This design was run with a modified .lib file in place of the original IHP SG13G2 PDK's. Gate delays, capacitances and power were changed (see the excerpt below), so these are not the results of the original IHP SG13G2. The PDK's .lef, .gds and wire RC files are unchanged.

**src/rtl/core_lsu_wbuf_if.sv**
```systemverilog
`default_nettype none
// ============================================================================
// Module      : core_lsu_wbuf_if
// Description : M2 store push bus and DRAM-manager write bus of the store buffer.
// Revision    : 1.0 - initial release
// ============================================================================
interface core_lsu_wbuf_if #(
    parameter int unsigned WAY_CNT = 1
);
    logic               push_valid_i;
    logic               push_ready_o;
    logic [31:0]        push_paddr_i;
    logic [31:0]        push_wdata_i;
    logic [3:0]         push_strobe_i;
    logic               push_uncached_i;
    logic [1:0]         push_size_i;
    logic [WAY_CNT-1:0] push_sel_i;

    logic               dm_we_valid_o;
    logic               dm_we_ready_i;
    logic [31:0]        dm_waddr_o;
    logic [31:0]        dm_wdata_o;
    logic [3:0]         dm_strobe_o;
    logic               dm_uncached_o;
    logic [1:0]         dm_size_o;
    logic [WAY_CNT-1:0] dm_we_sel_o;

    // Environment view: M2 pushes stores, DRAM manager accepts writes.
    modport master (
        output push_valid_i, push_paddr_i, push_wdata_i, push_strobe_i,
               push_uncached_i, push_size_i, push_sel_i, dm_we_ready_i,
        input  push_ready_o, dm_we_valid_o, dm_waddr_o, dm_wdata_o,
               dm_strobe_o, dm_uncached_o, dm_size_o, dm_we_sel_o
    );

    modport slave (
        input  push_valid_i, push_paddr_i, push_wdata_i, push_strobe_i,
               push_uncached_i, push_size_i, push_sel_i, dm_we_ready_i,
        output push_ready_o, dm_we_valid_o, dm_waddr_o, dm_wdata_o,
               dm_strobe_o, dm_uncached_o, dm_size_o, dm_we_sel_o
    );
endinterface
`default_nettype wire

```
**src/rtl/core_lsu_wbuf.sv**
```systemverilog
`default_nettype none
// ============================================================================
// Module      : core_lsu_wbuf
// Description : LSU store buffer with youngest-entry merging and byte forwarding.
// Revision    : 1.0 - initial release
// ============================================================================
module core_lsu_wbuf #(
    parameter int unsigned DEPTH    = 4,
    parameter int unsigned WAY_CNT  = 1,
    parameter bit          MERGE_EN = 1'b1
) (
    input  logic                       clk,
    input  logic                       rst,
    core_lsu_wbuf_if.slave             bus,
    input  logic [31:0]                fwd_paddr_i,
    output logic [31:0]                fwd_data_o,
    output logic [3:0]                 fwd_mask_o,
    output logic                       fwd_uncached_o,
    input  logic                       drain_req_i,
    output logic                       drain_done_o,
    output logic                       pending_write_o,
    output logic [$clog2(DEPTH+1)-1:0] count_o
);

    localparam int unsigned c_ptr_w = $clog2(DEPTH);
    localparam int unsigned c_cnt_w = $clog2(DEPTH + 1);

    logic [c_ptr_w-1:0] r_head;
    logic [c_ptr_w-1:0] r_tail;
    logic [c_cnt_w-1:0] r_count;
    logic [DEPTH-1:0]   r_valid;

    logic [31:0]        r_addr [DEPTH];
    logic [31:0]        r_data [DEPTH];
    logic [3:0]         r_strb [DEPTH];
    logic [DEPTH-1:0]   r_unc;
    logic [1:0]         r_size [DEPTH];
    logic [WAY_CNT-1:0] r_sel  [DEPTH];

    logic [c_ptr_w-1:0] w_young;
    logic               w_merge_hit;
    logic               w_push_ready;
    logic               w_alloc;
    logic               w_merge;
    logic               w_pop;
    logic [c_ptr_w-1:0] w_fwd_idx;
    logic               w_fwd_unused;

    assign w_young = r_tail - c_ptr_w'(1);

    // count >= 2 keeps the merge target away from the head, whose payload
    // must stay stable while the DRAM manager is looking at it.
    assign w_merge_hit = MERGE_EN
                      && (r_count >= c_cnt_w'(2))
                      && !r_unc[w_young]
                      && !bus.push_uncached_i
                      && (r_addr[w_young][31:2] == bus.push_paddr_i[31:2])
                      && !drain_req_i;

    assign w_push_ready = !drain_req_i && ((r_count < c_cnt_w'(DEPTH)) || w_merge_hit);
    assign w_alloc      = bus.push_valid_i && w_push_ready && !w_merge_hit;
    assign w_merge      = bus.push_valid_i && w_push_ready && w_merge_hit;
    assign w_pop        = (r_count != '0) && bus.dm_we_ready_i;

    always_ff @(posedge clk or posedge rst) begin
        if (rst) begin
            r_head  <= '0;
            r_tail  <= '0;
            r_count <= '0;
            r_valid <= '0;
        end else begin
            if (w_alloc) begin
                r_tail          <= r_tail + c_ptr_w'(1);
                r_valid[r_tail] <= 1'b1;
            end
            if (w_pop) begin
                r_head          <= r_head + c_ptr_w'(1);
                r_valid[r_head] <= 1'b0;
            end
            case ({w_alloc, w_pop})
                2'b10:   r_count <= r_count + c_cnt_w'(1);
                2'b01:   r_count <= r_count - c_cnt_w'(1);
                default: r_count <= r_count;
            endcase
        end
    end

    always_ff @(posedge clk) begin
        if (w_alloc) begin
            r_addr[r_tail] <= bus.push_paddr_i;
            r_data[r_tail] <= bus.push_wdata_i;
            r_strb[r_tail] <= bus.push_strobe_i;
            r_unc[r_tail]  <= bus.push_uncached_i;
            r_size[r_tail] <= bus.push_size_i;
            r_sel[r_tail]  <= bus.push_sel_i;
        end else if (w_merge) begin
            for (int s = 0; s < 4; s++) begin
                if (bus.push_strobe_i[s]) begin
                    r_data[w_young][8*s +: 8] <= bus.push_wdata_i[8*s +: 8];
                end
            end
            r_strb[w_young] <= r_strb[w_young] | bus.push_strobe_i;
        end
    end

    assign bus.push_ready_o  = w_push_ready;
    assign bus.dm_we_valid_o = (r_count != '0);
    assign bus.dm_waddr_o    = r_addr[r_head];
    assign bus.dm_wdata_o    = r_data[r_head];
    assign bus.dm_strobe_o   = r_strb[r_head];
    assign bus.dm_uncached_o = r_unc[r_head];
    assign bus.dm_size_o     = r_size[r_head];
    assign bus.dm_we_sel_o   = r_sel[r_head];

    // Walk oldest to youngest so a younger matching byte overwrites an older one.
    always_comb begin
        fwd_data_o     = '0;
        fwd_mask_o     = '0;
        fwd_uncached_o = 1'b0;
        w_fwd_idx      = r_head;
        for (int i = 0; i < int'(DEPTH); i++) begin
            w_fwd_idx = r_head + c_ptr_w'(i);
            if (r_valid[w_fwd_idx] && (r_addr[w_fwd_idx][31:2] == fwd_paddr_i[31:2])) begin
                if (r_unc[w_fwd_idx]) begin
                    fwd_uncached_o = 1'b1;
                end
                for (int s = 0; s < 4; s++) begin
                    if (r_strb[w_fwd_idx][s]) begin
                        fwd_data_o[8*s +: 8] = r_data[w_fwd_idx][8*s +: 8];
                        fwd_mask_o[s]        = 1'b1;
                    end
                end
            end
        end
    end

    assign w_fwd_unused    = ^fwd_paddr_i[1:0];
    assign drain_done_o    = drain_req_i && (r_count == '0);
    assign pending_write_o = (r_count != '0) || bus.push_valid_i;
    assign count_o         = r_count;

endmodule
`default_nettype wire

```
**src/flat_wrapper.sv**
```systemverilog
// flat-port wrapper written by rule: the top's interface ports become plain ports
module core_lsu_wbuf_flat 
#(
    parameter int unsigned DEPTH    = 4,
    parameter int unsigned WAY_CNT  = 1,
    parameter bit          MERGE_EN = 1'b1
)
  (clk, rst, fwd_paddr_i, fwd_data_o, fwd_mask_o, fwd_uncached_o, drain_req_i, drain_done_o, pending_write_o, count_o, bus_push_valid_i, bus_push_paddr_i, bus_push_wdata_i, bus_push_strobe_i, bus_push_uncached_i, bus_push_size_i, bus_push_sel_i, bus_dm_we_ready_i, bus_push_ready_o, bus_dm_we_valid_o, bus_dm_waddr_o, bus_dm_wdata_o, bus_dm_strobe_o, bus_dm_uncached_o, bus_dm_size_o, bus_dm_we_sel_o);
  core_lsu_wbuf_if #(.WAY_CNT(WAY_CNT)) bus_i ();
  input  logic clk;
  input  logic rst;
  input  logic [31:0] fwd_paddr_i;
  output logic [31:0] fwd_data_o;
  output logic [3:0] fwd_mask_o;
  output logic fwd_uncached_o;
  input  logic drain_req_i;
  output logic drain_done_o;
  output logic pending_write_o;
  output logic [$clog2(DEPTH+1)-1:0] count_o;
  input wire logic [$bits(bus_i.push_valid_i)-1:0] bus_push_valid_i;
  input wire logic [$bits(bus_i.push_paddr_i)-1:0] bus_push_paddr_i;
  input wire logic [$bits(bus_i.push_wdata_i)-1:0] bus_push_wdata_i;
  input wire logic [$bits(bus_i.push_strobe_i)-1:0] bus_push_strobe_i;
  input wire logic [$bits(bus_i.push_uncached_i)-1:0] bus_push_uncached_i;
  input wire logic [$bits(bus_i.push_size_i)-1:0] bus_push_size_i;
  input wire logic [$bits(bus_i.push_sel_i)-1:0] bus_push_sel_i;
  input wire logic [$bits(bus_i.dm_we_ready_i)-1:0] bus_dm_we_ready_i;
  output wire logic [$bits(bus_i.push_ready_o)-1:0] bus_push_ready_o;
  output wire logic [$bits(bus_i.dm_we_valid_o)-1:0] bus_dm_we_valid_o;
  output wire logic [$bits(bus_i.dm_waddr_o)-1:0] bus_dm_waddr_o;
  output wire logic [$bits(bus_i.dm_wdata_o)-1:0] bus_dm_wdata_o;
  output wire logic [$bits(bus_i.dm_strobe_o)-1:0] bus_dm_strobe_o;
  output wire logic [$bits(bus_i.dm_uncached_o)-1:0] bus_dm_uncached_o;
  output wire logic [$bits(bus_i.dm_size_o)-1:0] bus_dm_size_o;
  output wire logic [$bits(bus_i.dm_we_sel_o)-1:0] bus_dm_we_sel_o;
  assign bus_i.push_valid_i = bus_push_valid_i;
  assign bus_i.push_paddr_i = bus_push_paddr_i;
  assign bus_i.push_wdata_i = bus_push_wdata_i;
  assign bus_i.push_strobe_i = bus_push_strobe_i;
  assign bus_i.push_uncached_i = bus_push_uncached_i;
  assign bus_i.push_size_i = bus_push_size_i;
  assign bus_i.push_sel_i = bus_push_sel_i;
  assign bus_i.dm_we_ready_i = bus_dm_we_ready_i;
  assign bus_push_ready_o = bus_i.push_ready_o;
  assign bus_dm_we_valid_o = bus_i.dm_we_valid_o;
  assign bus_dm_waddr_o = bus_i.dm_waddr_o;
  assign bus_dm_wdata_o = bus_i.dm_wdata_o;
  assign bus_dm_strobe_o = bus_i.dm_strobe_o;
  assign bus_dm_uncached_o = bus_i.dm_uncached_o;
  assign bus_dm_size_o = bus_i.dm_size_o;
  assign bus_dm_we_sel_o = bus_i.dm_we_sel_o;
  core_lsu_wbuf #(.DEPTH(DEPTH), .WAY_CNT(WAY_CNT), .MERGE_EN(MERGE_EN)) u_core (.clk(clk), .rst(rst), .bus(bus_i), .fwd_paddr_i(fwd_paddr_i), .fwd_data_o(fwd_data_o), .fwd_mask_o(fwd_mask_o), .fwd_uncached_o(fwd_uncached_o), .drain_req_i(drain_req_i), .drain_done_o(drain_done_o), .pending_write_o(pending_write_o), .count_o(count_o));
endmodule
```
**config.mk**
```make
export PLATFORM = ihp-sg13g2
export DESIGN_NAME = core_lsu_wbuf_flat
export DESIGN_NICKNAME = d
export VERILOG_FILES = /design/src/rtl/core_lsu_wbuf_if.sv /design/src/rtl/core_lsu_wbuf.sv /design/src/flat_wrapper.sv
export SDC_FILE = /design/constraint.sdc
export NUM_CORES = 1
export LEC_CHECK = 0
export BUFFER_PORTS_ARGS = -buffer_cell sg13g2_buf_4
export CORE_ASPECT_RATIO = 0.7
export CORE_MARGIN = 20
export CORE_UTILIZATION = 50
export DETAILED_ROUTE_END_ITERATION = 7
export LIB_FILES = /design/modified/sg13g2_stdcell_typ_1p20V_25C.lib
export PLACE_DENSITY = 0.69
export SYNTH_ARGS = -nofsm -noshare
export SYNTH_HDL_FRONTEND = slang
export SYNTH_SLANG_ARGS = --single-unit
```
**constraint.sdc**
```tcl
create_clock -name clk -period 2.7 [get_ports clk]
set_input_delay 0.135 -clock clk [delete_from_list [all_inputs] [get_ports clk]]
set_output_delay 0.135 -clock clk [all_outputs]
set_load 0.005 [all_outputs]
```
**ihp-sg13g2_excerpts/config.mk**
```make
# Some lines of ihp-sg13g2/config.mk
# A value set with ?= is a default, which the design's own settings replace.
export DONT_USE_CELLS += \
sg13g2_lgcp_1 \
sg13g2_sighold \
sg13g2_slgcp_1 \
sg13g2_dfrbp_2
export IO_PLACER_V ?= Metal2
export IO_PLACER_H ?= Metal3
export CORE_MARGIN ?= 17.5
export PLACE_DENSITY ?= 0.65
export MIN_ROUTING_LAYER    ?= Metal2
export MAX_ROUTING_LAYER    ?= Metal5
```
**ihp-sg13g2_excerpts/tech.lef**
```lef
# Some lines of ihp-sg13g2/lef/sg13g2_tech.lef
LAYER Metal1
  TYPE ROUTING ;
  DIRECTION HORIZONTAL ;
  PITCH 0.42 ;
  WIDTH 0.16 ;
END Metal1
LAYER Metal2
  TYPE ROUTING ;
  DIRECTION VERTICAL ;
  PITCH 0.48 ;
  WIDTH 0.20 ;
END Metal2
LAYER Metal3
  TYPE ROUTING ;
  DIRECTION HORIZONTAL ;
  PITCH 0.42 ;
  WIDTH 0.20 ;
END Metal3
LAYER Metal4
  TYPE ROUTING ;
  DIRECTION VERTICAL ;
  PITCH 0.48 ;
  WIDTH 0.20 ;
END Metal4
LAYER Metal5
  TYPE ROUTING ;
  DIRECTION HORIZONTAL ;
  PITCH 0.42 ;
  WIDTH 0.20 ;
END Metal5
# Some lines of ihp-sg13g2/lef/sg13g2_stdcell.lef
SITE CoreSite
  CLASS CORE ;
  SIZE 0.48 BY 3.78 ;
END CoreSite
```
**ihp-sg13g2_excerpts/setRC.tcl**
```tcl
# Some lines of ihp-sg13g2/setRC.tcl
# kohm/um and pF/um, for estimates until the routed wires are extracted.
set_layer_rc -layer Metal2 -resistance 2.53519E-03 -capacitance 1.69121E-04
set_layer_rc -layer Metal3 -resistance 1.54329E-03 -capacitance 1.82832E-04
set_layer_rc -layer Metal4 -resistance 6.31424E-04 -capacitance 1.66454E-04
set_layer_rc -layer Metal5 -resistance 6.84051E-04 -capacitance 8.57431E-05
set_wire_rc -signal -resistance 2.07259E-03 -capacitance 1.73072E-04
set_wire_rc -clock -resistance 2.48603E-03 -capacitance 1.44812E-04
```
**ihp-sg13g2_excerpts/modified/cells.lib**
```liberty
/* modified .lib: these are not the original PDK's values */
/* An excerpt, not the whole library; the values are the modified ones that the flow read. It holds,
   for a selection of cell families, the type with the most instances after synthesis of the first
   run. Some cells of the worst setup path after layout of the first run are included. Delay tables
   are given for some arcs of that path, cut to the rows and columns near its slews and loads. Where
   several tables fit an arc's edges, the slowest sets its delay; tables that set no delay on this
   path are left out. The other tables are samples, cut to their first index points. Other cells,
   attributes and tables are omitted. */
/* /design/modified/sg13g2_stdcell_typ_1p20V_25C.lib (modified) */
library (sg13g2_stdcell_typ_1p20V_25C) {
  delay_model : table_lookup;
  capacitive_load_unit (1,pf);
  leakage_power_unit : "1pW";
  time_unit : "1ns";
  voltage_unit : "1V";
  nom_voltage : 1.2;
  power_lut_template (POWER_7x7ds1) {
    variable_1 : input_transition_time;
    variable_2 : total_output_net_capacitance;
  }
  lu_table_template (TIMING_DELAY_7x7ds1) {
    variable_1 : input_net_transition;
    variable_2 : total_output_net_capacitance;
  }
  power_lut_template (passive_POWER_7x1ds1) {
    variable_1 : input_transition_time;
  }
  cell (sg13g2_a21oi_1) {
    area : 9.072;
    cell_leakage_power : 234.678;
    pin (Y) {
      direction : "output";
      function : "!((A1*A2)+B1)";
    }
    pin (A1) {
      direction : "input";
      capacitance : 0.00334545;
      rise_capacitance : 0.00331437;
      fall_capacitance : 0.00337653;
    }
    pin (A2) {
      direction : "input";
      capacitance : 0.00338493;
      rise_capacitance : 0.00343636;
      fall_capacitance : 0.00333351;
    }
    pin (B1) {
      direction : "input";
      capacitance : 0.0031949;
      rise_capacitance : 0.00327317;
      fall_capacitance : 0.00311665;
    }
  }
  cell (sg13g2_a221oi_1) {
    area : 14.5152;
    pin (Y) {
      direction : "output";
      function : "!((A1*A2)+(B1*B2)+C1)";
      timing () {
        related_pin : "B2";
        timing_sense : negative_unate;
        timing_type : combinational;
        when : "(A1 * !A2 * B1 * !C1)";
        cell_rise (TIMING_DELAY_7x7ds1) {
          index_1 ("0.0966, 0.174, 0.3294");
          index_2 ("0.001, 0.0234, 0.039");
          values ( \
            "0.181235, 0.448995, 0.631984", \
            "0.20946, 0.484574, 0.667785", \
            "0.252778, 0.553265, 0.739839" \
          );
        }
      }
    }
    pin (A1) {
      direction : "input";
      capacitance : 0.00329287;
      rise_capacitance : 0.00326479;
      fall_capacitance : 0.00332095;
    }
    pin (A2) {
      direction : "input";
      capacitance : 0.00333274;
      rise_capacitance : 0.00338634;
      fall_capacitance : 0.00327915;
    }
    pin (B1) {
      direction : "input";
      capacitance : 0.00324623;
      rise_capacitance : 0.00323699;
      fall_capacitance : 0.00325546;
    }
    pin (B2) {
      direction : "input";
      capacitance : 0.00335285;
      rise_capacitance : 0.00342463;
      fall_capacitance : 0.00328109;
    }
    pin (C1) {
      direction : "input";
      capacitance : 0.00317005;
      rise_capacitance : 0.00325604;
      fall_capacitance : 0.00308406;
    }
  }
  cell (sg13g2_and2_1) {
    area : 9.072;
    cell_leakage_power : 277.972;
    pin (X) {
      direction : "output";
      function : "(A*B)";
    }
    pin (A) {
      direction : "input";
      capacitance : 0.00282224;
      rise_capacitance : 0.00282425;
      fall_capacitance : 0.00282022;
    }
    pin (B) {
      direction : "input";
      capacitance : 0.00281509;
      rise_capacitance : 0.00287434;
      fall_capacitance : 0.00275584;
    }
  }
  cell (sg13g2_and4_2) {
    area : 16.3296;
    pin (X) {
      direction : "output";
      function : "(A*B*C*D)";
      timing () {
        related_pin : "A";
        timing_sense : positive_unate;
        timing_type : combinational;
        cell_rise (TIMING_DELAY_7x7ds1) {
          index_1 ("0.0966, 0.174");
          index_2 ("0.001, 0.0468");
          values ( \
            "0.202102, 0.317783", \
            "0.234922, 0.35149" \
          );
        }
      }
    }
    pin (A) {
      direction : "input";
      capacitance : 0.00263477;
      rise_capacitance : 0.00262509;
      fall_capacitance : 0.00264446;
    }
    pin (B) {
      direction : "input";
      capacitance : 0.00276676;
      rise_capacitance : 0.00281021;
      fall_capacitance : 0.00272333;
    }
    pin (C) {
      direction : "input";
      capacitance : 0.00276433;
      rise_capacitance : 0.00281806;
      fall_capacitance : 0.00271061;
    }
    pin (D) {
      direction : "input";
      capacitance : 0.00277178;
      rise_capacitance : 0.00283595;
      fall_capacitance : 0.00270761;
    }
  }
  cell (sg13g2_buf_1) {
    area : 7.2576;
    cell_leakage_power : 145.618;
    pin (X) {
      direction : "output";
      function : "A";
    }
    pin (A) {
      direction : "input";
      capacitance : 0.00248973;
      rise_capacitance : 0.002522;
      fall_capacitance : 0.00245746;
    }
  }
  cell (sg13g2_buf_16) {
    area : 45.36;
    pin (X) {
      direction : "output";
      function : "A";
      timing () {
        related_pin : "A";
        timing_sense : positive_unate;
        timing_type : combinational;
        cell_rise (TIMING_DELAY_7x7ds1) {
          index_1 ("0.0186, 0.0966");
          index_2 ("0.001, 0.3744");
          values ( \
            "0.0565293, 0.131241", \
            "0.0945461, 0.170464" \
          );
        }
      }
    }
    pin (A) {
      direction : "input";
      capacitance : 0.0187549;
      rise_capacitance : 0.0190694;
      fall_capacitance : 0.0184404;
    }
  }
  cell (sg13g2_dfrbpq_1) {
    area : 48.9888;
    cell_leakage_power : 1051.66;
    pin (Q) {
      direction : "output";
      function : "IQ";
    }
    pin (CLK) {
      direction : "input";
      capacitance : 0.00332362;
      rise_capacitance : 0.00356322;
      fall_capacitance : 0.00304408;
      internal_power () {
        rise_power (passive_POWER_7x1ds1) {
          index_1 ("0.0186, 0.0966");
          values ( \
            "0.0111573, 0.0107671" \
          );
        }
      }
    }
    pin (D) {
      direction : "input";
      capacitance : 0.00170354;
      rise_capacitance : 0.00169144;
      fall_capacitance : 0.00171566;
    }
    pin (RESET_B) {
      direction : "input";
      capacitance : 0.00610399;
      rise_capacitance : 0.00611591;
      fall_capacitance : 0.00609406;
    }
    ff (IQ,IQN) {
      clear : "RESET_B'";
      clocked_on : "CLK";
      next_state : "D";
    }
  }
  cell (sg13g2_dfrbpq_2) {
    area : 50.8032;
    pin (Q) {
      direction : "output";
      function : "IQ";
      timing () {
        related_pin : "CLK";
        timing_sense : non_unate;
        timing_type : rising_edge;
        cell_rise (TIMING_DELAY_7x7ds1) {
          index_1 ("0.0186, 0.0966");
          index_2 ("0.001, 0.0468, 0.078");
          values ( \
            "0.16078, 0.229675, 0.271492", \
            "0.196827, 0.265714, 0.307499" \
          );
        }
      }
    }
    pin (CLK) {
      direction : "input";
      capacitance : 0.00333487;
      rise_capacitance : 0.00357488;
      fall_capacitance : 0.00305485;
    }
    pin (D) {
      direction : "input";
      capacitance : 0.00170794;
      rise_capacitance : 0.001696;
      fall_capacitance : 0.00171989;
    }
    pin (RESET_B) {
      direction : "input";
      capacitance : 0.00615686;
      rise_capacitance : 0.0061693;
      fall_capacitance : 0.00614651;
    }
    ff (IQ,IQN) {
      clear : "RESET_B'";
      clocked_on : "CLK";
      next_state : "D";
    }
  }
  cell (sg13g2_inv_1) {
    area : 5.4432;
    cell_leakage_power : 108.996;
    pin (Y) {
      direction : "output";
      function : "!(A)";
      timing () {
        related_pin : "A";
        timing_sense : negative_unate;
        timing_type : combinational;
        cell_rise (TIMING_DELAY_7x7ds1) {
          index_1 ("0.0186, 0.0966, 0.174");
          index_2 ("0.001, 0.0234");
          values ( \
            "0.0232381, 0.0959335", \
            "0.0450117, 0.143938", \
            "0.055889, 0.181964" \
          );
        }
      }
    }
    pin (A) {
      direction : "input";
      capacitance : 0.00263805;
      rise_capacitance : 0.00268566;
      fall_capacitance : 0.00259045;
    }
  }
  cell (sg13g2_mux2_1) {
    area : 18.144;
    cell_leakage_power : 463.117;
    pin (X) {
      direction : "output";
      function : "(!S*A0)+(S*A1)";
      internal_power () {
        related_pin : "S";
        rise_power (POWER_7x7ds1) {
          index_1 ("0.0186, 0.0966, 0.174");
          index_2 ("0.001, 0.0234, 0.039");
          values ( \
            "0.00762449, 0.00794419, 0.00796729", \
            "0.00754776, 0.00785125, 0.00790031", \
            "0.00752155, 0.00776557, 0.00781732" \
          );
        }
      }
    }
    pin (A0) {
      direction : "input";
      capacitance : 0.00294738;
      rise_capacitance : 0.00299239;
      fall_capacitance : 0.00290236;
    }
    pin (A1) {
      direction : "input";
      capacitance : 0.00305769;
      rise_capacitance : 0.00310251;
      fall_capacitance : 0.00301286;
    }
    pin (S) {
      direction : "input";
      capacitance : 0.00535333;
      rise_capacitance : 0.00540239;
      fall_capacitance : 0.00530427;
    }
  }
  cell (sg13g2_mux4_1) {
    area : 38.1024;
    pin (X) {
      direction : "output";
      function : "(A0*(!S0*!S1))+(A1*(S0*!S1))+(A2*(!S0*S1))+(A3*(S0*S1))";
      timing () {
        related_pin : "S0";
        timing_sense : negative_unate;
        timing_type : combinational;
        when : "(A2 * !A3 * S1)";
        cell_fall (TIMING_DELAY_7x7ds1) {
          index_1 ("0.0186, 0.0966");
          index_2 ("0.001, 0.0234, 0.039");
          values ( \
            "0.148075, 0.209592, 0.240164", \
            "0.178165, 0.239576, 0.270229" \
          );
        }
      }
    }
    pin (A0) {
      direction : "input";
      capacitance : 0.00294934;
      rise_capacitance : 0.00299543;
      fall_capacitance : 0.00290326;
    }
    pin (A1) {
      direction : "input";
      capacitance : 0.00292532;
      rise_capacitance : 0.00296858;
      fall_capacitance : 0.00288208;
    }
    pin (A2) {
      direction : "input";
      capacitance : 0.00294791;
      rise_capacitance : 0.00299217;
      fall_capacitance : 0.00290366;
    }
    pin (A3) {
      direction : "input";
      capacitance : 0.00301338;
      rise_capacitance : 0.00305639;
      fall_capacitance : 0.00297035;
    }
    pin (S0) {
      direction : "input";
      capacitance : 0.00874371;
      rise_capacitance : 0.0104205;
      fall_capacitance : 0.00706691;
    }
    pin (S1) {
      direction : "input";
      capacitance : 0.00531913;
      rise_capacitance : 0.0053777;
      fall_capacitance : 0.00526057;
    }
  }
  cell (sg13g2_nand2_1) {
    area : 7.2576;
    cell_leakage_power : 107.244;
    pin (Y) {
      direction : "output";
      function : "!(A*B)";
    }
    pin (A) {
      direction : "input";
      capacitance : 0.00265506;
      rise_capacitance : 0.00269343;
      fall_capacitance : 0.00261668;
    }
    pin (B) {
      direction : "input";
      capacitance : 0.00273987;
      rise_capacitance : 0.00284835;
      fall_capacitance : 0.00263138;
    }
  }
  cell (sg13g2_nand4_1) {
    area : 10.8864;
    pin (Y) {
      direction : "output";
      function : "!(A*B*C*D)";
      timing () {
        related_pin : "A";
        timing_sense : negative_unate;
        timing_type : combinational;
        cell_fall (TIMING_DELAY_7x7ds1) {
          index_1 ("0.0186, 0.0966, 0.174");
          index_2 ("0.001, 0.0234");
          values ( \
            "0.0817133, 0.33778", \
            "0.119096, 0.385386", \
            "0.145435, 0.432925" \
          );
        }
      }
    }
    pin (A) {
      direction : "input";
      capacitance : 0.00264135;
      rise_capacitance : 0.00267027;
      fall_capacitance : 0.00261241;
    }
    pin (B) {
      direction : "input";
      capacitance : 0.00276951;
      rise_capacitance : 0.00285842;
      fall_capacitance : 0.00268059;
    }
    pin (C) {
      direction : "input";
      capacitance : 0.00278674;
      rise_capacitance : 0.00288735;
      fall_capacitance : 0.00268614;
    }
    pin (D) {
      direction : "input";
      capacitance : 0.00275939;
      rise_capacitance : 0.00287157;
      fall_capacitance : 0.00264723;
    }
  }
  cell (sg13g2_nor3_1) {
    area : 9.072;
    cell_leakage_power : 217.743;
    pin (Y) {
      direction : "output";
      function : "!(A+B+C)";
    }
    pin (A) {
      direction : "input";
      capacitance : 0.0030712;
      rise_capacitance : 0.00302953;
      fall_capacitance : 0.00311286;
    }
    pin (B) {
      direction : "input";
      capacitance : 0.00308271;
      rise_capacitance : 0.0030729;
      fall_capacitance : 0.00309252;
    }
    pin (C) {
      direction : "input";
      capacitance : 0.00295674;
      rise_capacitance : 0.0030357;
      fall_capacitance : 0.00287777;
    }
  }
  cell (sg13g2_nor4_2) {
    area : 21.7728;
    pin (Y) {
      direction : "output";
      function : "!(A+B+C+D)";
      timing () {
        related_pin : "A";
        timing_sense : negative_unate;
        timing_type : combinational;
        cell_rise (TIMING_DELAY_7x7ds1) {
          index_1 ("0.174, 0.3294, 0.6408");
          index_2 ("0.001, 0.0468");
          values ( \
            "0.157913, 0.444604", \
            "0.181215, 0.479953", \
            "0.208303, 0.539361" \
          );
        }
      }
    }
    pin (A) {
      direction : "input";
      capacitance : 0.00587406;
      rise_capacitance : 0.0058062;
      fall_capacitance : 0.00594191;
    }
    pin (B) {
      direction : "input";
      capacitance : 0.0058315;
      rise_capacitance : 0.00581381;
      fall_capacitance : 0.00584919;
    }
    pin (C) {
      direction : "input";
      capacitance : 0.0057855;
      rise_capacitance : 0.00581415;
      fall_capacitance : 0.00575685;
    }
    pin (D) {
      direction : "input";
      capacitance : 0.00564465;
      rise_capacitance : 0.00583305;
      fall_capacitance : 0.00545625;
    }
  }
  cell (sg13g2_o21ai_1) {
    area : 9.072;
    cell_leakage_power : 153.234;
    pin (Y) {
      direction : "output";
      function : "!((A1+A2)*B1)";
      timing () {
        related_pin : "A1";
        timing_sense : negative_unate;
        timing_type : combinational;
        cell_rise (TIMING_DELAY_7x7ds1) {
          index_1 ("0.0186, 0.0966, 0.174");
          index_2 ("0.001, 0.0234");
          values ( \
            "0.0594889, 0.199028", \
            "0.08486, 0.227868", \
            "0.101357, 0.252551" \
          );
        }
      }
    }
    pin (A1) {
      direction : "input";
      capacitance : 0.00340527;
      rise_capacitance : 0.00349882;
      fall_capacitance : 0.00331171;
    }
    pin (A2) {
      direction : "input";
      capacitance : 0.00337401;
      rise_capacitance : 0.00356282;
      fall_capacitance : 0.0031852;
    }
    pin (B1) {
      direction : "input";
      capacitance : 0.00324173;
      rise_capacitance : 0.00333262;
      fall_capacitance : 0.00315084;
    }
  }
  cell (sg13g2_or2_1) {
    area : 9.072;
    cell_leakage_power : 289.535;
    pin (X) {
      direction : "output";
      function : "(A+B)";
      timing () {
        related_pin : "A";
        timing_sense : positive_unate;
        timing_type : combinational;
        cell_rise (TIMING_DELAY_7x7ds1) {
          index_1 ("0.0186, 0.0966, 0.174");
          index_2 ("0.001, 0.0234");
          values ( \
            "0.0496027, 0.10766", \
            "0.0823068, 0.140825", \
            "0.103397, 0.16268" \
          );
        }
      }
    }
    pin (A) {
      direction : "input";
      capacitance : 0.00212313;
      rise_capacitance : 0.002115;
      fall_capacitance : 0.00213124;
    }
    pin (B) {
      direction : "input";
      capacitance : 0.00197552;
      rise_capacitance : 0.00202011;
      fall_capacitance : 0.00193093;
    }
  }
  cell (sg13g2_tiehi) {
    area : 7.2576;
    cell_leakage_power : 128.326;
    pin (L_HI) {
      direction : "output";
      function : "1";
    }
  }
  cell (sg13g2_xnor2_1) {
    area : 14.5152;
    cell_leakage_power : 455.755;
    pin (Y) {
      direction : "output";
      function : "!(A^B)";
      timing () {
        related_pin : "B";
        timing_sense : non_unate;
        timing_type : combinational;
        cell_rise (TIMING_DELAY_7x7ds1) {
          index_1 ("0.0186, 0.0966");
          index_2 ("0.001, 0.0234, 0.039");
          values ( \
            "0.0560966, 0.21445, 0.321577", \
            "0.0897725, 0.257305, 0.364778" \
          );
        }
      }
      internal_power () {
        related_pin : "B";
        rise_power (POWER_7x7ds1) {
          index_1 ("0.0186, 0.0966");
          index_2 ("0.001, 0.0234, 0.039");
          values ( \
            "0.00509098, 0.00506982, 0.00495432", \
            "0.00487518, 0.00497608, 0.00495156" \
          );
        }
      }
    }
    pin (A) {
      direction : "input";
      capacitance : 0.00483474;
      rise_capacitance : 0.00486328;
      fall_capacitance : 0.0048062;
    }
    pin (B) {
      direction : "input";
      capacitance : 0.00437595;
      rise_capacitance : 0.00439426;
      fall_capacitance : 0.00435763;
    }
  }
}
```
(results with the modified .lib)
; ---- After elaboration in Yosys (flattened, before gate mapping)
; Memories as Yosys holds them, arrays and structs flattened.
; Cells that the tools add are included.
[totals]
inputBits = 109
memories = 5
reg_bits = 15
output_inout_bits = 116
wordCells = 166
mem_bits_rw = 284
[memory_table]
columns = memory, depth, word_bits, read_ports, rd_clocked_by_memory_dff, write_ports, line
row1 = u_core.r_addr, 4, 32, 5, 0, 1, core_lsu_wbuf.sv:33  ; logic [31:0] r_addr [DEPTH];
row2 = u_core.r_data, 4, 32, 4, 0, 1, core_lsu_wbuf.sv:34  ; logic [31:0] r_data [DEPTH];
row3 = u_core.r_strb, 4, 4, 5, 0, 1, core_lsu_wbuf.sv:35  ; logic [3:0] r_strb [DEPTH];
row4 = u_core.r_size, 4, 2, 1, 0, 1, core_lsu_wbuf.sv:37  ; logic [1:0] r_size [DEPTH];
row5 = u_core.r_sel, 4, 1, 1, 0, 1, core_lsu_wbuf.sv:38  ; logic [WAY_CNT-1:0] r_sel [DEPTH];
[op_classes]
order_cmp = 10
n_reduce_logical = 27
n_bitwise = 4
eq_ne = 7
mux = 101
n_addsub = 7
[ops]
columns = operator, count
row1 = $mux 32, 5
row2 = $eq 30x30->1, 5
row3 = $mux 8, 16
row4 = $mux 1, 57
row5 = $mux 4, 8
row6 = $reduce_or 32->1, 1
row7 = $bmux 1 s2, 9
row8 = $lt 2x3->1 const B, 6
row9 = $logic_and 1x1->1, 16
row10 = $or 4x4->4, 2
row11 = $pmux 3 s2, 1
row12 = $add 2x1->2 const B, 2
row13 = $add 2x2->2 const B, 2
row14 = $and 4x4->4, 1
row15 = $bwmux 4, 1
row16 = $demux 1 s2, 2
row17 = $ge 2x1->1 const B, 2
row18 = $logic_not 1->1, 4
row19 = $mux 2, 2
row20 = $not 4->4, 1
row21 = $reduce_or 4->1, 1
row22 = $add 3x1->3 const B, 1
row23 = $ge 3x2->1 const B, 1
row24 = $logic_not 3->1, 1
row25 = other kinds (8), 9

; ---- Depth between registers and ports, before layout
; Gate-level depths: netlist of the first run.
[depth]
word_depth = 17
mapped_depth = 15
ltp_nobuf = 8

; ---- Least setup slack after synthesis of the first run
; OpenSTA, ideal clock, no wires.
[synth_timing]
path_kind = flip-flop to output port
startpoint = register u_core.r_head[0]
endpoint = output port fwd_data_o[16]
t_arrival_ps = 1912
path_buffers = 4
stages_incl_launch_ff = 13
required_ps = 2565
setup_slack_ps = 653
cell_sequence = dfrbpq_1 -> buf_16 -> buf_16 -> mux4_1 -> xnor2_1 -> nand4_1 -> nor4_2 -> and4_1 -> buf_4 -> and2_2 -> buf_8 -> nand3_1 -> a221oi_1
[synth_between]
elab_chain_cells = 10
word_cells_on_any_way = 30
cone_classes = add/sub (3) / eq/ne (4) / mux (16) / reduce/logical (4) / memory (3)
[synth_rtl]
columns = element, line
row1 = "start, declared", core_lsu_wbuf.sv:28  ; logic [c_ptr_w-1:0] r_head;
row2 = "start signal, assigned", core_lsu_wbuf.sv:77  ; r_head <= r_head + c_ptr_w'(1);
row3 = $mem_v2 4x32 *, n/a
row4 = via bus_dm_waddr_o[10], flat_wrapper.sv:30  ; output wire logic [$bits(bus_i.dm_waddr_o)-1:0] bus_dm_waddr_o;
row5 = $eq 30x30->1 *, core_lsu_wbuf.sv:123  ; if (r_valid[w_fwd_idx] && (r_addr[w_fwd_idx][31:2] == fwd_paddr_i[31:2])) begin
row6 = $logic_and 1x1->1 *, core_lsu_wbuf.sv:123
row7 = $mux 32 *, core_lsu_wbuf.sv:123
row8 = $mux 8, core_lsu_wbuf.sv:128  ; if (r_strb[w_fwd_idx][s]) begin
row9 = $mux 32 *, core_lsu_wbuf.sv:123
row10 = $mux 8, core_lsu_wbuf.sv:128
row11 = $mux 32 *, core_lsu_wbuf.sv:123
row12 = $mux 8, core_lsu_wbuf.sv:128
row13 = $mux 32 *, core_lsu_wbuf.sv:123
row14 = "end, declared", flat_wrapper.sv:13  ; output logic [31:0] fwd_data_o;
; Mark *: on every way through the listed nets, which the timed path passes. The rest lies on a longest branch. The select of a mux whose other input is x is not followed.

; ---- Worst setup path in the final report of the first run
[layout_timing]
startpoint = register u_core.r_head[0]
endpoint = output port fwd_data_o[24]
[layout_between]
elab_chain_cells = 10
word_cells_on_any_way = 30
cone_classes = add/sub (3) / eq/ne (4) / mux (16) / reduce/logical (4) / memory (3)
[layout_rtl]
columns = element, line
row1 = branches (longest 9 deep; another with $mem_v2 4x32), n/a
row2 = $mux 32 *, core_lsu_wbuf.sv:123
; Every way passes the cells marked *. The select of a mux whose other input is x is not followed.

; ---- The excerpt's cells in the synthesized netlist of the first run
[synth_cells_by_type]
columns = lib_cell, count, area_um2
row1 = mux2_1, 515, 9344.2
row2 = dfrbpq_1, 299, 14647.7
row3 = buf_1, 207, 1502.3
row4 = xnor2_1, 148, 2148.2
row5 = mux4_1, 132, 5029.5
row6 = nor3_1, 109, 988.8
row7 = a21oi_1, 94, 852.8
row8 = nand2_1, 89, 645.9
row9 = o21ai_1, 67, 607.8
row10 = nand4_1, 58, 631.4
row11 = and2_1, 47, 426.4
row12 = a221oi_1, 34, 493.5
row13 = inv_1, 28, 152.4
row14 = or2_1, 16, 145.2
row15 = buf_16, 11, 499.0
row16 = nor4_2, 2, 43.5
row17 = tiehi, 1, 7.3
row18 = types not in the excerpt (22), 396, 4577.0
row19 = total, 2253, 42742.9

; ---- Worst setup path after layout of the first run, arc by arc
; With extracted wires. A load is pins plus wire; the timer also models wire resistance, so a delay can differ from the table's value at that load.
[layout_launch]
path_kind = flip-flop to output port
launch_clk_at_ns = 0.2876
[layout_arcs]
columns = lib_cell, arc, edge_in_out, wire_delay_in_ns, input_slew_ns, fanout, output_load_pF, cell_delay_ns, out_arrival_ns
row1 = dfrbpq_2, CLK -> Q, rise -> rise, 0.0000, 0.0264, 3, 0.0414, 0.2243, 0.5119
row2 = buf_8, A -> X, rise -> rise, 0.0011, 0.0903, 6, 0.0785, 0.1223, 0.6353
row3 = buf_16, A -> X, rise -> rise, 0.0009, 0.0531, 8, 0.0797, 0.0882, 0.7244
row4 = buf_1, A -> X, rise -> rise, 0.0015, 0.0342, 1, 0.0124, 0.0907, 0.8166
row5 = mux4_1, S0 -> X, rise -> fall, 0.0002, 0.0595, 2, 0.0205, 0.2171, 1.0338
row6 = xnor2_1, B -> Y, fall -> rise, 0.0006, 0.0729, 1, 0.0076, 0.1282, 1.1625
row7 = buf_2, A -> X, rise -> rise, 0.0001, 0.1151, 2, 0.0207, 0.1310, 1.2936
row8 = nand4_1, A -> Y, rise -> fall, 0.0008, 0.0550, 1, 0.0101, 0.2050, 1.4994
row9 = nor4_2, A -> Y, fall -> rise, 0.0002, 0.2106, 2, 0.0099, 0.2195, 1.7191
row10 = and4_2, A -> X, rise -> rise, 0.0001, 0.1700, 1, 0.0305, 0.3075, 2.0267
row11 = buf_8, A -> X, rise -> rise, 0.0013, 0.1129, 4, 0.0364, 0.1139, 2.1419
row12 = and2_2, A -> X, rise -> rise, 0.0007, 0.0348, 2, 0.0282, 0.1572, 2.2998
row13 = buf_8, A -> X, rise -> rise, 0.0008, 0.0846, 8, 0.0397, 0.1039, 2.4045
row14 = nand3_1, A -> Y, rise -> fall, 0.0004, 0.0350, 1, 0.0090, 0.1416, 2.5465
row15 = a221oi_1, B2 -> Y, fall -> rise, 0.0001, 0.1378, 1, 0.0082, 0.2841, 2.8307
row16 = buf_4, A -> X, rise -> rise, 0.0001, 0.2287, 1, 0.0145, 0.1710, 3.0018
[layout_capture]
t_arrival_ns = 3.0022
required_ns = 2.5650
setup_slack_ns = -0.4372

(results with the modified .lib)
==> key figures, run 1 <==
Status
  – Status: complete, but fails checks
  – Violations in the final reports: setup timing

Setup path
  – Critical Path RT: 2570 ps
  – Reg2reg path depth: 13
  – Critical path type: reg -> out
  – R2R Setup Slk: -10 ps
  – Crit path to: fwd_data_o[24]
  – Critical Path AT: 3000 ps
  – CP max FO: 8
  – Worst-path cell chain: buf_8 > buf_16 > buf_1 > mux4_1 > xnor2_1 > buf_2 > nand4_1 > nor4_2 > and4_2 > buf_8 > and2_2 > buf_8 > nand3_1 > a221oi_1 > buf_4
  – Top cell by count, worst path: buf_8
  – CP startpoint: u_core.r_head[0]$_DFFE_PP0P_
  – Worst reg2reg endpoint: u_core.r_data[2][5]$_DFFE_PP_
  – Setup crit start kind: flop
  – Worst path max stage delay: 310 ps
  – Reg2reg start: u_core.r_tail[1]$_DFFE_PP0P_
  – Critical Path Slowest Stage Cell: and4_2
  – Capturing element type of the critical path: output port

Place
  – Placed Area: 48000 um^2
  – GPL Wtd Cong: roughly 0.55
  – Buffers on Ports: between 200 and 250
  – Hpwl dp: 81800 um

Drt
  – DRT antenna net count: 0
  – Drt total wl: approximately 110000 um
  – Drt drc: 0
  – Wire per inst: ~35 um
  – 1st-iter DRT viols: between 1000 and 1500
  – DR vias/cell: approximately 6.6
  – Total number of vias: 19900
  – DRT Pass-1 Iters: 5

Final layout
  – Area growth syn-to-layout: 26.6%
  – Fill cells: a little under 4000
  – Finished layout cell area: approximately 54000 um^2
  – Seq. cell area: ~15000 um^2
  – Share of layout cells above drive strength 1: 19.8%
  – Nets: about 3100
  – Final Util: between 60% and 70%
  – ANT cells: 0
  – Multi-input gate area: roughly 24000 um^2

STA
  – Setup_tns: -12440 ps
  – Slew Viols, Final: 0
  – Setup ws final: -437 ps
  – Maximum clock frequency: ~0.32 GHz
  – Number of max-fanout violations in the final report: 0
  – RSZ-0062 raised after global routing: true
  – Setup violations, final: 44
  – Measured slew at the worst slew-check pin: about 410 ps
  – Final worst path period need: roughly 3100 ps
  – Tcrit/Tclk final: 116%
  – Slew HR: between 80% and 90%
  – Final Hold Fails: 0
  – Clk_skew: about 9.7 ps

Clocking
  – Clock latency at the later pin of the worst-skew pair: 290 ps
  – CTS tree: done
  – CTS buffer count: between 40 and 50
  – Clock-pin slew on the worst setup and hold paths: approximately 30 ps
  – Clk sinks: approximately 300
  – H-tree depth: 3
  – Clock root buffer: buf_16
  – Clock buffer depth: 3

Yosys
  – Sequential share of the synthesized area: about a third
  – Avg Inst Size Synth: about 19 um^2
  – Most frequent cell after synthesis: mux2_1
  – Mapped cell area: 42700 um^2
  – Synth area leader: dfrbpq_1
  – Gate Count Post-Synth: between 2000 and 2500
  – Yosys cell types: 39
  – Post-synth top area share: 34.3%
  – Ranking of synthesized cells by area: dfrbpq_1 34%, mux2_1 22%, mux4_1 12%, xnor2_1 5.0%, buf_1 3.5%
  – Synth top cells by count: 515 x mux2_1, 299 x dfrbpq_1, 207 x buf_1
  – Most common flop cell mapped by yosys: dfrbpq_1
  – Synth warn: 1
  – Synthesized flop and latch total: between 200 and 300

Die
  – Die area: 111000 um^2
  – Tap Cells: 0
  – DIE WIDTH: roughly 400 um
  – Ports: between 200 and 250
  – Die H: about 280 um
  – Initial Utilization: around 50%
  – Core Area: roughly 84000 um^2
  – FP Rows: 64

Global routing
  – Initial antenna violation count: 0
  – First-pass GRT wire length: roughly 150000 um
  – Overall routing resource usage: a little under an eighth
  – Overflow after GRT: 0
  – Vias in the first global route: roughly 20000
  – Largest net degree at the start of global routing: 9

Run
  – Max-capacitance violation count: 0

Hold path
  – Hold WC Path Type: in -> reg

Pwr
  – PD cells: between 500 and 600 nW/um^2
  – Peak VDD IR: around 0.013 V
  – Leakage Power: 4.85 uW
[cells by family after synthesis]
| family | synth area share [%] |
|---|---|
| flops | 34.3 |
| compound gates | 5.47 |
| other cells | 0.0170 |
| mux | 33.6 |
| xor+xnor | 5.47 |
| simple gates | 11.2 |
| buf+inv | 9.95 |
[through the flow]
step,hold slack [ps],worst slack [ps],total power [uW],instances
after floorplan,242,653,19900,2540
after global placement,274,-194,23900,2765
after detailed placement,277,-293,24300,2765
after CTS,2.38,-378,29100,2990
after global routing,12.7,-594,31100,3031
final,44.9,-437,29800,3031
[layout make-up]
class	instances	share of cell area (%)
Sequential cell	299	27.1
Clock buffer	50	4.19
Timing Repair Buffer	804	19.7
Tie cell	288	3.86
Inverter	31	0.322
Multi-Input combinational cell	1559	44.9
[layout by cell type (no fill, tap or decap), types with 3 or more instances in the layout]
cell / Yosys / routed
a21o_1: 5 / 4
a21oi_1: 94 / 89
a21oi_2: 7 / 12
a221oi_1: 34 / 34
a22oi_1: 20 / 20
and2_1: 47 / 47
and2_2: 4 / 4
and4_1: 11 / 10
buf_1: 207 / 275
buf_16: 11 / 73
buf_2: 67 / 106
buf_4: 41 / 250
buf_8: 37 / 81
dfrbpq_1: 299 / 296
dfrbpq_2: 0 / 3
dlygate4sd3_1: 0 / 69
inv_1: 28 / 28
inv_2: 3 / 3
mux2_1: 515 / 515
mux4_1: 132 / 132
nand2_1: 89 / 86
nand2_2: 1 / 4
nand2b_1: 9 / 9
nand3_1: 62 / 62
nand3b_1: 7 / 7
nand4_1: 58 / 58
nor2_1: 72 / 68
nor2_2: 1 / 5
nor2b_1: 4 / 4
nor3_1: 109 / 68
nor3_2: 4 / 45
nor4_1: 18 / 10
nor4_2: 2 / 10
o21ai_1: 67 / 67
or2_1: 16 / 15
or3_1: 7 / 7
tiehi: 1 / 288
xnor2_1: 148 / 148
xor2_1: 13 / 13
[flip-flops by register name, summed over array words and instances (netlist names)]
register        count
u_core.r_addr     128
u_core.r_data     128
u_core.r_strb      16
u_core.r_size       8
u_core.r_sel        4
u_core.r_unc        4
u_core.r_valid      4
u_core.count_o      3
u_core.r_head       2
u_core.r_tail       2
[worst min-delay path by stage]
| stage | from | to | slack [ps] | cells after the start |
|---|---|---|---|---|
| 6_report | bus_push_paddr_i[9] | u_core.r_addr[3][9]$_DFFE_PP_ | 40 | 2 |
| 2_1_floorplan | bus_push_wdata_i[0] | u_core.r_data[2][0]$_DFFE_PP_ | 240 | 1 |
| 5_1_grt | bus_push_paddr_i[9] | u_core.r_addr[3][9]$_DFFE_PP_ | 10 | 2 |
| 4_1_cts | bus_push_paddr_i[12] | u_core.r_addr[3][12]$_DFFE_PP_ | 2 | 2 |
| 3_5_place_dp | u_core.r_size[1][0]$_DFFE_PP_ | u_core.r_size[1][0]$_DFFE_PP_ | 280 | 1 |
| 3_3_place_gp | u_core.r_addr[3][0]$_DFFE_PP_ | u_core.r_addr[3][0]$_DFFE_PP_ | 270 | 1 |
[worst max-delay path, delay by kind of cell (launching register included)]
| kind | cells | cell delay [ps] |
|---|---|---|
| muxes | 1 | 220 |
| AOI/OAI and AO/OA | 1 | 280 |
| DFF | 1 | 220 |
| xor gates and xnor gates | 1 | 130 |
| and+or+nand+nor | 5 | 1040 |
| buffers and inverters | 7 | 810 |
[metal layers]
metal   up-vias  part of all wire, %  global-route usage (%)  wire length, um
Metal1     9726                    -                       -                -
Metal2     9326                   49                    27.6            51700
Metal5        -                 0.48                   0.161              510
Metal3      790                   46                    19.8            48000
Metal4       27                  4.8                   0.699             5040
[power by group]
group	total, uW	switching, uW	internal (uW)
clock network	3900	1580	2320
registers	10600	1590	9040
logic	15300	7540	7730
total	29800	10700	19100
[timing repair]
action | in CTS | in global routing
hold endpoints to repair | 253 | 4
setup endpoints to repair | 77 | 220
setup buffers | 109 | 44
hold buffers | 68 | 1
pin swaps | 90 | 106
resized for setup | 107 | 84
Power figures use the tool's default switching activity.
==> inputs of run 2 (changes only) <==
--- a/config.mk
+++ b/config.mk
@@ -8,10 +8,9 @@
 export BUFFER_PORTS_ARGS = -buffer_cell sg13g2_buf_4
 export CORE_ASPECT_RATIO = 0.7
 export CORE_MARGIN = 20
-export CORE_UTILIZATION = 50
+export CORE_UTILIZATION = 30
 export DETAILED_ROUTE_END_ITERATION = 7
 export LIB_FILES = /design/modified/sg13g2_stdcell_typ_1p20V_25C.lib
-export PLACE_DENSITY = 0.69
 export SYNTH_ARGS = -nofsm -noshare
 export SYNTH_HDL_FRONTEND = slang
 export SYNTH_SLANG_ARGS = --single-unit
(results with the modified .lib)
==> key figures, run 2 (same netlist as run 1, synthesis figures left out) <==
Drt
  – DRT Pass-1 Iters: 5 (unchanged)
  – Routed Metal2 length: 51200 um (was 51700 um)
  – 1st-iter DRT viols: 1008 (was 1283)
  – Metal4 WL: 2970 um (was 5040 um)
  – Drt total wl: 110000 um (was 105000 um)
  – Max Used Layer: Metal5 (unchanged)
  – Total number of vias: 19000 (was 19900)
  – DRT antenna net count: 0 (unchanged)
  – DR vias/cell: 6.27 (was 6.56)
  – DR WL Metal3: 55700 um (was 48000 um)
  – Wire per inst: 36.5 um (was 34.7 um)
  – Drt drc: 0 (unchanged)

STA
  – Measured slew at the worst slew-check pin: 617 ps (was 406 ps)
  – Setup_tns: -17790 ps (was -12440 ps)
  – RSZ-0062 raised after global routing: true (unchanged)
  – Slew HR: 75.4% (was 83.8%)
  – Slew Viols, Final: 0 (unchanged)
  – Setup ws final: -588 ps (was -437 ps)
  – Worst hold margin: 126 ps (was 44.9 ps)
  – Number of max-fanout violations in the final report: 0 (unchanged)
  – Clk_skew: 14.6 ps (was 9.68 ps)
  – Tcrit/Tclk final: 122% (was 116%)
  – Maximum clock frequency: 0.304 GHz (was 0.319 GHz)
  – Setup violations, final: 37 (was 44)
  – Final Hold Fails: 0 (unchanged)
  – Final worst path period need: 3290 ps (was 3140 ps)

Global routing
  – Vias in the first global route: 20000 (was 20300)
  – Overall routing resource usage: 7.95% (was 11.8%)
  – Overflow after GRT: 0 (unchanged)
  – Largest net degree at the start of global routing: 9 (unchanged)
  – First-pass GRT wire length: 159000 um (was 155000 um)
  – Initial antenna violation count: 0 (unchanged)

Pwr
  – Leakage Power: 12.4 uW (was 4.85 uW)
  – Psw: 10700 uW (about the same)
  – PD cells: 549 nW/um^2 (was 550 nW/um^2)
  – Sw frac: 35.9% (about the same)
  – Comb power frac: 51.3% (was 51.2%)
  – Peak VDD IR: 0.0197 V (was 0.0127 V)
  – Total chip power: 29800 uW (about the same)
  – Internal Power: 19100 uW (about the same)
  – Power share of the sequential group: 35.5% (was 35.7%)
  – Clock share of power: 13.2% (was 13.1%)

Clocking
  – Clock buffer depth: 3 (unchanged)
  – H-tree depth: 3 (unchanged)
  – Clk sinks: 299 (unchanged)
  – Clock latency at the later pin of the worst-skew pair: 310 ps (was 290 ps)
  – CTS buffer count: 47 (unchanged)
  – Clock-pin slew on the worst setup and hold paths: 30 ps (about the same)
  – Clock root buffer: buf_16 (unchanged)
  – CTS tree: done (unchanged)

Place
  – GPL Wtd Cong: 0.549 (about the same)
  – Placed Area: 49000 um^2 (was 48000 um^2)
  – Hpwl dp: 87700 um (was 81800 um)
  – Buffers on Ports: 222 (unchanged)

Setup path
  – Critical Path RT: 2570 ps (about the same)
  – Critical Path AT: 3150 ps (was 3000 ps)
  – Critical path type: reg -> out (unchanged)
  – CP max FO: 7 (was 8)
  – Capturing element type of the critical path: output port (unchanged)
  – Setup crit start kind: flop (unchanged)

Status
  – Status: complete, but fails checks (unchanged)
  – Violations in the final reports: setup timing (unchanged)

Final layout
  – Nets: 3132 (was 3139)
  – Most frequent cells in the layout: 515 x mux2_1, 297 x dfrbpq_1, 288 x tiehi (was 515 x mux2_1, 296 x dfrbpq_1, 288 x tiehi)
  – Area growth syn-to-layout: 27.0% (was 26.6%)
  – Largest regs: u_core.r_addr x128, u_core.r_data x128, u_core.r_strb x16 (unchanged)
  – Share of layout cells above drive strength 1: 20.1% (was 19.8%)
  – Fill cells: 8464 (was 3953)
  – Finished layout cell area: 54300 um^2 (was 54100 um^2)
  – Most common cell after layout, fill and taps aside: mux2_1 (unchanged)

Die
  – Tap Cells: 0 (unchanged)
  – Initial Utilization: 30.6% (was 50.6%)
  – Die area: 175000 um^2 (was 111000 um^2)
  – Core Area: 140000 um^2 (was 84400 um^2)
  – Ports: 225 (unchanged)
  – FP Rows: 82 (was 64)
  – DIE WIDTH: 491 um (was 389 um)
  – Die H: 356 um (was 285 um)

Run
  – Max-capacitance violation count: 0 (unchanged)

Hold path
  – Hold WC Path Type: in -> reg (unchanged)
[run 2: changes by cell type in the layout (fill, tap and decap cells not counted), sizes merged]
cell         change
buf              -8
dlygate4sd3      +1
antennanp        +1
[run 2: timing repair]
item	in CTS	in global routing
hold endpoints to repair	268	0
setup endpoints to repair	108	51
pin swaps	85	67
setup buffers	62	19
hold buffers	70	0
resized for setup	108	41
[run 2: final cells by class]
cell class,count,area (um^2),area share (%)
multi-input combinational,1559,24300,44.8
tie,288,2090,3.85
clock buffer,50,2270,4.18
antenna,1,5.44,0.0100
sequential,299,14700,27.0
timing repair buffer,797,10700,19.8
inverter,31,174,0.321
[run 2: critical path, cell delays in order, from the launching register on]
cell	delay [ps]
dfrbpq_2	260
buf_1	110
buf_2	150
buf_2	170
mux2_1	120
mux2_1	120
nand4_1	200
a221oi_1	260
nand4_1	370
buf_4	170
buf_16	90
buf_16	80
buf_8	70
nor3_2	80
nor3_2	50
a221oi_1	330
buf_4	210
[run 2: path summary, 6_finish.rpt]
check / startpoint / end / slack (ps) / cells past startpoint
min reg2reg: u_core.r_size[3][1]$_DFFE_PP_ / u_core.r_size[3][1]$_DFFE_PP_ / 280 / 1
min: bus_dm_we_ready_i / u_core.count_o[2]$_DFFE_PP0P_ / 130 / 4
min in group asynchronous: rst / u_core.r_head[0]$_DFFE_PP0P_ / 140 / 2
max: u_core.r_head[0]$_DFFE_PP0P_ / fwd_data_o[1] / -590 / 16
max reg2reg: u_core.r_tail[0]$_DFFE_PP0P_ / u_core.r_data[1][30]$_DFFE_PP_ / 130 / 15
max in group asynchronous: rst / u_core.r_tail[1]$_DFFE_PP0P_ / 2190 / 3
[run 2: layer usage]
layer,vias to the layer above,global-route usage [%]
Metal4,29,0.0950
Metal1,9722,-
Metal2,8759,16.8
Metal5,-,0.0845
Metal3,454,15.0
[run 2: power groups by stage]
stage                     combinational (uW)  clock (uW)  sequential [uW]
after floorplan                        10300           0             9570
after global placement                 14200           0            10500
after CTS                              15000        3990            10600
after detailed placement               14300           0            10600
after global routing                   16300        4170            10800
final                                  15300        3930            10600
[run 2: metrics by stage]
stage	setup slack (ps)	std cells	utilization [%]
after global placement	-255	2829	35.1
after floorplan	653	2540	-
after CTS	-453	3010	38.5
after global routing	-740	3024	38.8
after detailed placement	-264	2829	35.1
final	-588	3025	38.8
==> inputs of run 3 (changes only) <==
--- a/config.mk
+++ b/config.mk
@@ -5,7 +5,9 @@
 export SDC_FILE = /design/constraint.sdc
 export NUM_CORES = 1
 export LEC_CHECK = 0
+export ABC_AREA = 1
 export BUFFER_PORTS_ARGS = -buffer_cell sg13g2_buf_4
+export CAP_MARGIN = 20
 export CORE_ASPECT_RATIO = 0.7
 export CORE_MARGIN = 20
 export CORE_UTILIZATION = 30
(results with the modified .lib)
==> key figures, run 3 <==
Status
  – Status: complete, but fails checks (unchanged)
  – Violations in the final reports: setup timing (unchanged)

Drt
  – DR vias/cell: 5.74 (was 6.27)
  – Routed Metal2 length: 62200 um (was 51200 um)
  – Drt drc: 0 (unchanged)
  – Metal4 WL: 7200 um (was 2970 um)
  – Total number of vias: 27400 (was 19000)
  – DR WL Metal3: 70000 um (was 55700 um)
  – 1st-iter DRT viols: 1706 (was 1008)
  – Wire per inst: 29.3 um (was 36.5 um)
  – DRT Pass-1 Iters: 5 (unchanged)
  – DRT antenna net count: 0 (unchanged)
  – Drt total wl: 140000 um (was 110000 um)

STA
  – Clk_skew: 11.8 ps (was 14.6 ps)
  – Maximum clock frequency: 0.315 GHz (was 0.304 GHz)
  – Setup ws final: -473 ps (was -588 ps)
  – Final Hold Fails: 0 (unchanged)
  – Slew Viols, Final: 0 (unchanged)
  – Slew HR: 80.6% (was 75.4%)
  – Final worst path period need: 3170 ps (was 3290 ps)
  – RSZ-0062 raised after global routing: true (unchanged)
  – Tcrit/Tclk final: 118% (was 122%)
  – Number of max-fanout violations in the final report: 0 (unchanged)
  – Setup violations, final: 231 (was 37)
  – Measured slew at the worst slew-check pin: 487 ps (was 617 ps)

Setup path
  – Reg2reg path depth: 27 (was 15)
  – Setup crit start kind: flop (unchanged)
  – Delay-heaviest family, CP: buffers and inverters (unchanged)
  – Critical Path Slowest Stage Cell: nand3_1 (was nand4_1)
  – Worst path max stage delay: 250 ps (was 370 ps)
  – Top cell by count, worst path: buf_8
  – Capturing element type of the critical path: output port (unchanged)
  – Critical Path RT: 2570 ps (about the same)
  – Worst-path cell chain: buf_8 > buf_16 > buf_8 > buf_8 > buf_8 > nand2_2 > o21ai_1 > buf_1 > mux2_2 > a22oi_1 > nand4_1 > nor2_1 > nand3_1 > nor2b_2 > buf_8 > o21ai_1 > buf_8 > buf_16 > o21ai_1 > nor2_1 > o21ai_1 > buf_4 (was buf_1 > buf_2 > buf_2 > mux2_1 > mux2_1 > nand4_1 > a221oi_1 > nand4_1 > buf_4 > buf_16 > buf_16 > buf_8 > nor3_2 > nor3_2 > a221oi_1 > buf_4)
  – CP max FO: 8 (was 7)
  – WP depth: 22 (was 16)
  – R2R Setup Slk: -100 ps (was 130 ps)
  – WP buf/inv: 10 (was 8)
  – Critical path type: reg -> out (unchanged)
  – Critical Path AT: 3040 ps (was 3150 ps)

Clocking
  – Clock buffer depth: 3 (unchanged)
  – H-tree depth: 3 (unchanged)
  – Clock-pin slew on the worst setup and hold paths: 30 ps (about the same)
  – Clock latency at the later pin of the worst-skew pair: 290 ps (was 310 ps)
  – Clk sinks: 299 (unchanged)
  – Clock root buffer: buf_16 (unchanged)
  – CTS tree: done (unchanged)
  – CTS buffer count: 47 (unchanged)

Die
  – Die H: 364 um (was 356 um)
  – Ports: 225 (unchanged)
  – Core Area: 149000 um^2 (was 140000 um^2)
  – Tap Cells: 0 (unchanged)
  – FP Rows: 85 (was 82)
  – Initial Utilization: 30.3% (was 30.6%)
  – Die area: 183000 um^2 (was 175000 um^2)
  – DIE WIDTH: 503 um (was 491 um)

Place
  – Placed Cells: 4551 (was 2829)
  – Dpl ws: -537 ps (was -264 ps)
  – Buffers on Ports: 222 (unchanged)
  – Hpwl dp: 113000 um (was 87700 um)
  – GPL Wtd Cong: 0.597 (was 0.549)

Final layout
  – Most frequent cells in the layout: 755 x o21ai_1, 528 x nand2_1, 439 x inv_1 (was 515 x mux2_1, 297 x dfrbpq_1, 288 x tiehi)
  – Share of layout cells above drive strength 1: 29.1% (was 20.1%)
  – Fin cells: 4776 (was 3025)
  – Final Util: 42.1% (was 38.8%)
  – Area growth syn-to-layout: 38.9% (was 27.0%)
  – Fill cells: 9261 (was 8464)
  – ANT cells: 0 (was 1)
  – Most common cell after layout, fill and taps aside: o21ai_1 (was mux2_1)
  – Nets: 4884 (was 3132)
  – Largest regs: u_core.r_addr x128, u_core.r_data x128, u_core.r_strb x16 (unchanged)

Yosys
  – Most common flop cell mapped by yosys: dfrbpq_1 (unchanged)
  – Avg Inst Size Synth: 12.1 um^2 (was 19.0 um^2)
  – Synthesized flop and latch total: 299 (unchanged)
  – Post-synth top area share: 32.5% (was 34.3%)
  – Sequential share of the synthesized area: 32.5% (was 34.3%)
  – Yosys cell types: 36 (was 39)
  – Synth warn: 1 (unchanged)
  – Synth area leader: dfrbpq_1 (unchanged)
  – Most frequent cell after synthesis: o21ai_1 (was mux2_1)
  – Gate Count Post-Synth: 3709 (was 2253)
  – Mapped cell area: 45000 um^2 (was 42700 um^2)
  – Ranking of synthesized cells by area: dfrbpq_1 33%, o21ai_1 15%, nand2_1 11%, inv_1 5.5%, nor2_1 4.1% (was dfrbpq_1 34%, mux2_1 22%, mux4_1 12%, xnor2_1 5.0%, buf_1 3.5%)
  – Synth top cells by count: 755 x o21ai_1, 683 x nand2_1, 456 x inv_1 (was 515 x mux2_1, 299 x dfrbpq_1, 207 x buf_1)

Run
  – Max-capacitance violation count: 0 (unchanged)

Global routing
  – Overall routing resource usage: 9.35% (was 7.95%)
  – First-pass GRT wire length: 197000 um (was 159000 um)
  – Overflow after GRT: 0 (unchanged)
  – Vias in the first global route: 26700 (was 20000)
  – Initial antenna violation count: 0 (unchanged)
  – Largest net degree at the start of global routing: 9 (unchanged)

Pwr
  – PD cells: 524 nW/um^2 (was 549 nW/um^2)
  – Leakage Power: 12.4 uW (about the same)
  – Peak VDD IR: 0.0283 V (was 0.0197 V)

Hold path
  – WHS Path Cells: 3 (was 4)
  – Hold WC Path Type: in -> reg (unchanged)
-- run 3: cell count changes in the layout (fill, tap and decap cells not counted), moves of 104 or more --
| cell | previous run | this run |
|---|---|---|
| nand2_2 | 2 | 187 |
| nor2_2 | 1 | 182 |
| nor2_1 | 72 | 180 |
| buf_1 | 263 | 405 |
| nor2b_1 | 4 | 134 |
| mux2_1 | 515 | 35 |
| nand2_1 | 88 | 528 |
| xnor2_1 | 148 | 44 |
| nor2b_2 | 0 | 117 |
| mux4_1 | 132 | 0 |
| o21ai_1 | 67 | 755 |
| inv_1 | 28 | 439 |
-- run 3: final cells by class --
type | count | area, um^2 | share of cell area [%]
inverters | 470 | 2710 | 4.34
multi-input cells | 2646 | 26200 | 41.8
clock buffers | 50 | 2270 | 3.63
flip-flops and latches | 299 | 14700 | 23.4
repair buffers | 1023 | 14700 | 23.5
tie cells | 288 | 2090 | 3.34
-- run 3: kinds of logic after synthesis --
family | share of synthesized area (%)
DFF | 32.5
AOI/OAI and AO/OA | 19.6
muxes | 1.45
buffers and inverters | 13.4
xor gates and xnor gates | 1.45
other | 0.0161
and+or+nand+nor | 31.5
-- run 3: worst register-to-register path: stages (launching register included) --
cell and delay [ps]:
dfrbpq_2 230, inv_8 50, nor2_2 130, buf_8 140, buf_1 110, nand2_1 140
o21ai_1 80, nor2_2 90, inv_4 40, o21ai_1 60, nor2_1 80, nand2_2 90
nor2_2 70, nand2_2 80, nor2_2 110, o21ai_1 120, buf_1 110, nor3_2 120
buf_8 110, o21ai_1 50, inv_1 40, nor3_1 50, nor2_2 100, o21ai_1 90
buf_8 140, buf_16 100, nor3_2 80, nor2_1 60
-- run 3: worst paths after layout --
path,start,to
max,u_core.r_head[0]$_DFFE_PP0P_,fwd_data_o[5]
min,bus_push_paddr_i[17],u_core.r_addr[1][17]$_DFFE_PP_
min in group asynchronous,rst,u_core.r_valid[2]$_DFF_PP0_
max reg2reg,u_core.r_tail[0]$_DFFE_PP0P_,u_core.r_data[1][11]$_DFFE_PP_
min reg2reg,u_core.r_addr[3][0]$_DFFE_PP_,u_core.r_addr[3][0]$_DFFE_PP_
max in group asynchronous,rst,u_core.count_o[0]$_DFFE_PP0P_
-- run 3: timing repair --
| action | CTS | global route |
|---|---|---|
| hold buffers | 17 | 6 |
| gates resized for setup | 235 | 512 |
| setup buffers | 92 | 79 |
| endpoints found under the setup margin | 340 | 342 |
| endpoints found under the hold margin | 38 | 9 |
| pin swaps | 138 | 182 |
-- run 3: metal layers --
| metal | up-vias | part of all wire, % | track usage (%) |
|---|---|---|---|
| Metal2 | 12400 | 44 | 18.9 |
| Metal5 | - | 0.56 | 0.0222 |
| Metal3 | 1015 | 50 | 18.0 |
| Metal4 | 70 | 5.1 | 0.495 |
| Metal1 | 14000 | - | - |
-- run 3: power breakdown --
group / internal (uW) / switching, uW
Combinational: 7240 / 11700
Clock: 2320 / 1610
Sequential: 8880 / 983
Total: 18400 / 14300
-- run 3: through the flow --
| stage | total power, uW | instance area, um^2 | setup TNS (ps) | hold WS [ps] |
|---|---|---|---|---|
| after CTS | 30900 | 58500 | -14930 | 2.91 |
| after detailed placement | 26000 | 53800 | -98600 | 287 |
| after global placement | 25700 | 53800 | -85290 | 285 |
| final | 32800 | 62600 | -23180 | 59.9 |
| after global routing | 34700 | 62600 | -78700 | 6.88 |
| after floorplan | 19000 | 47100 | 0 | 244 |
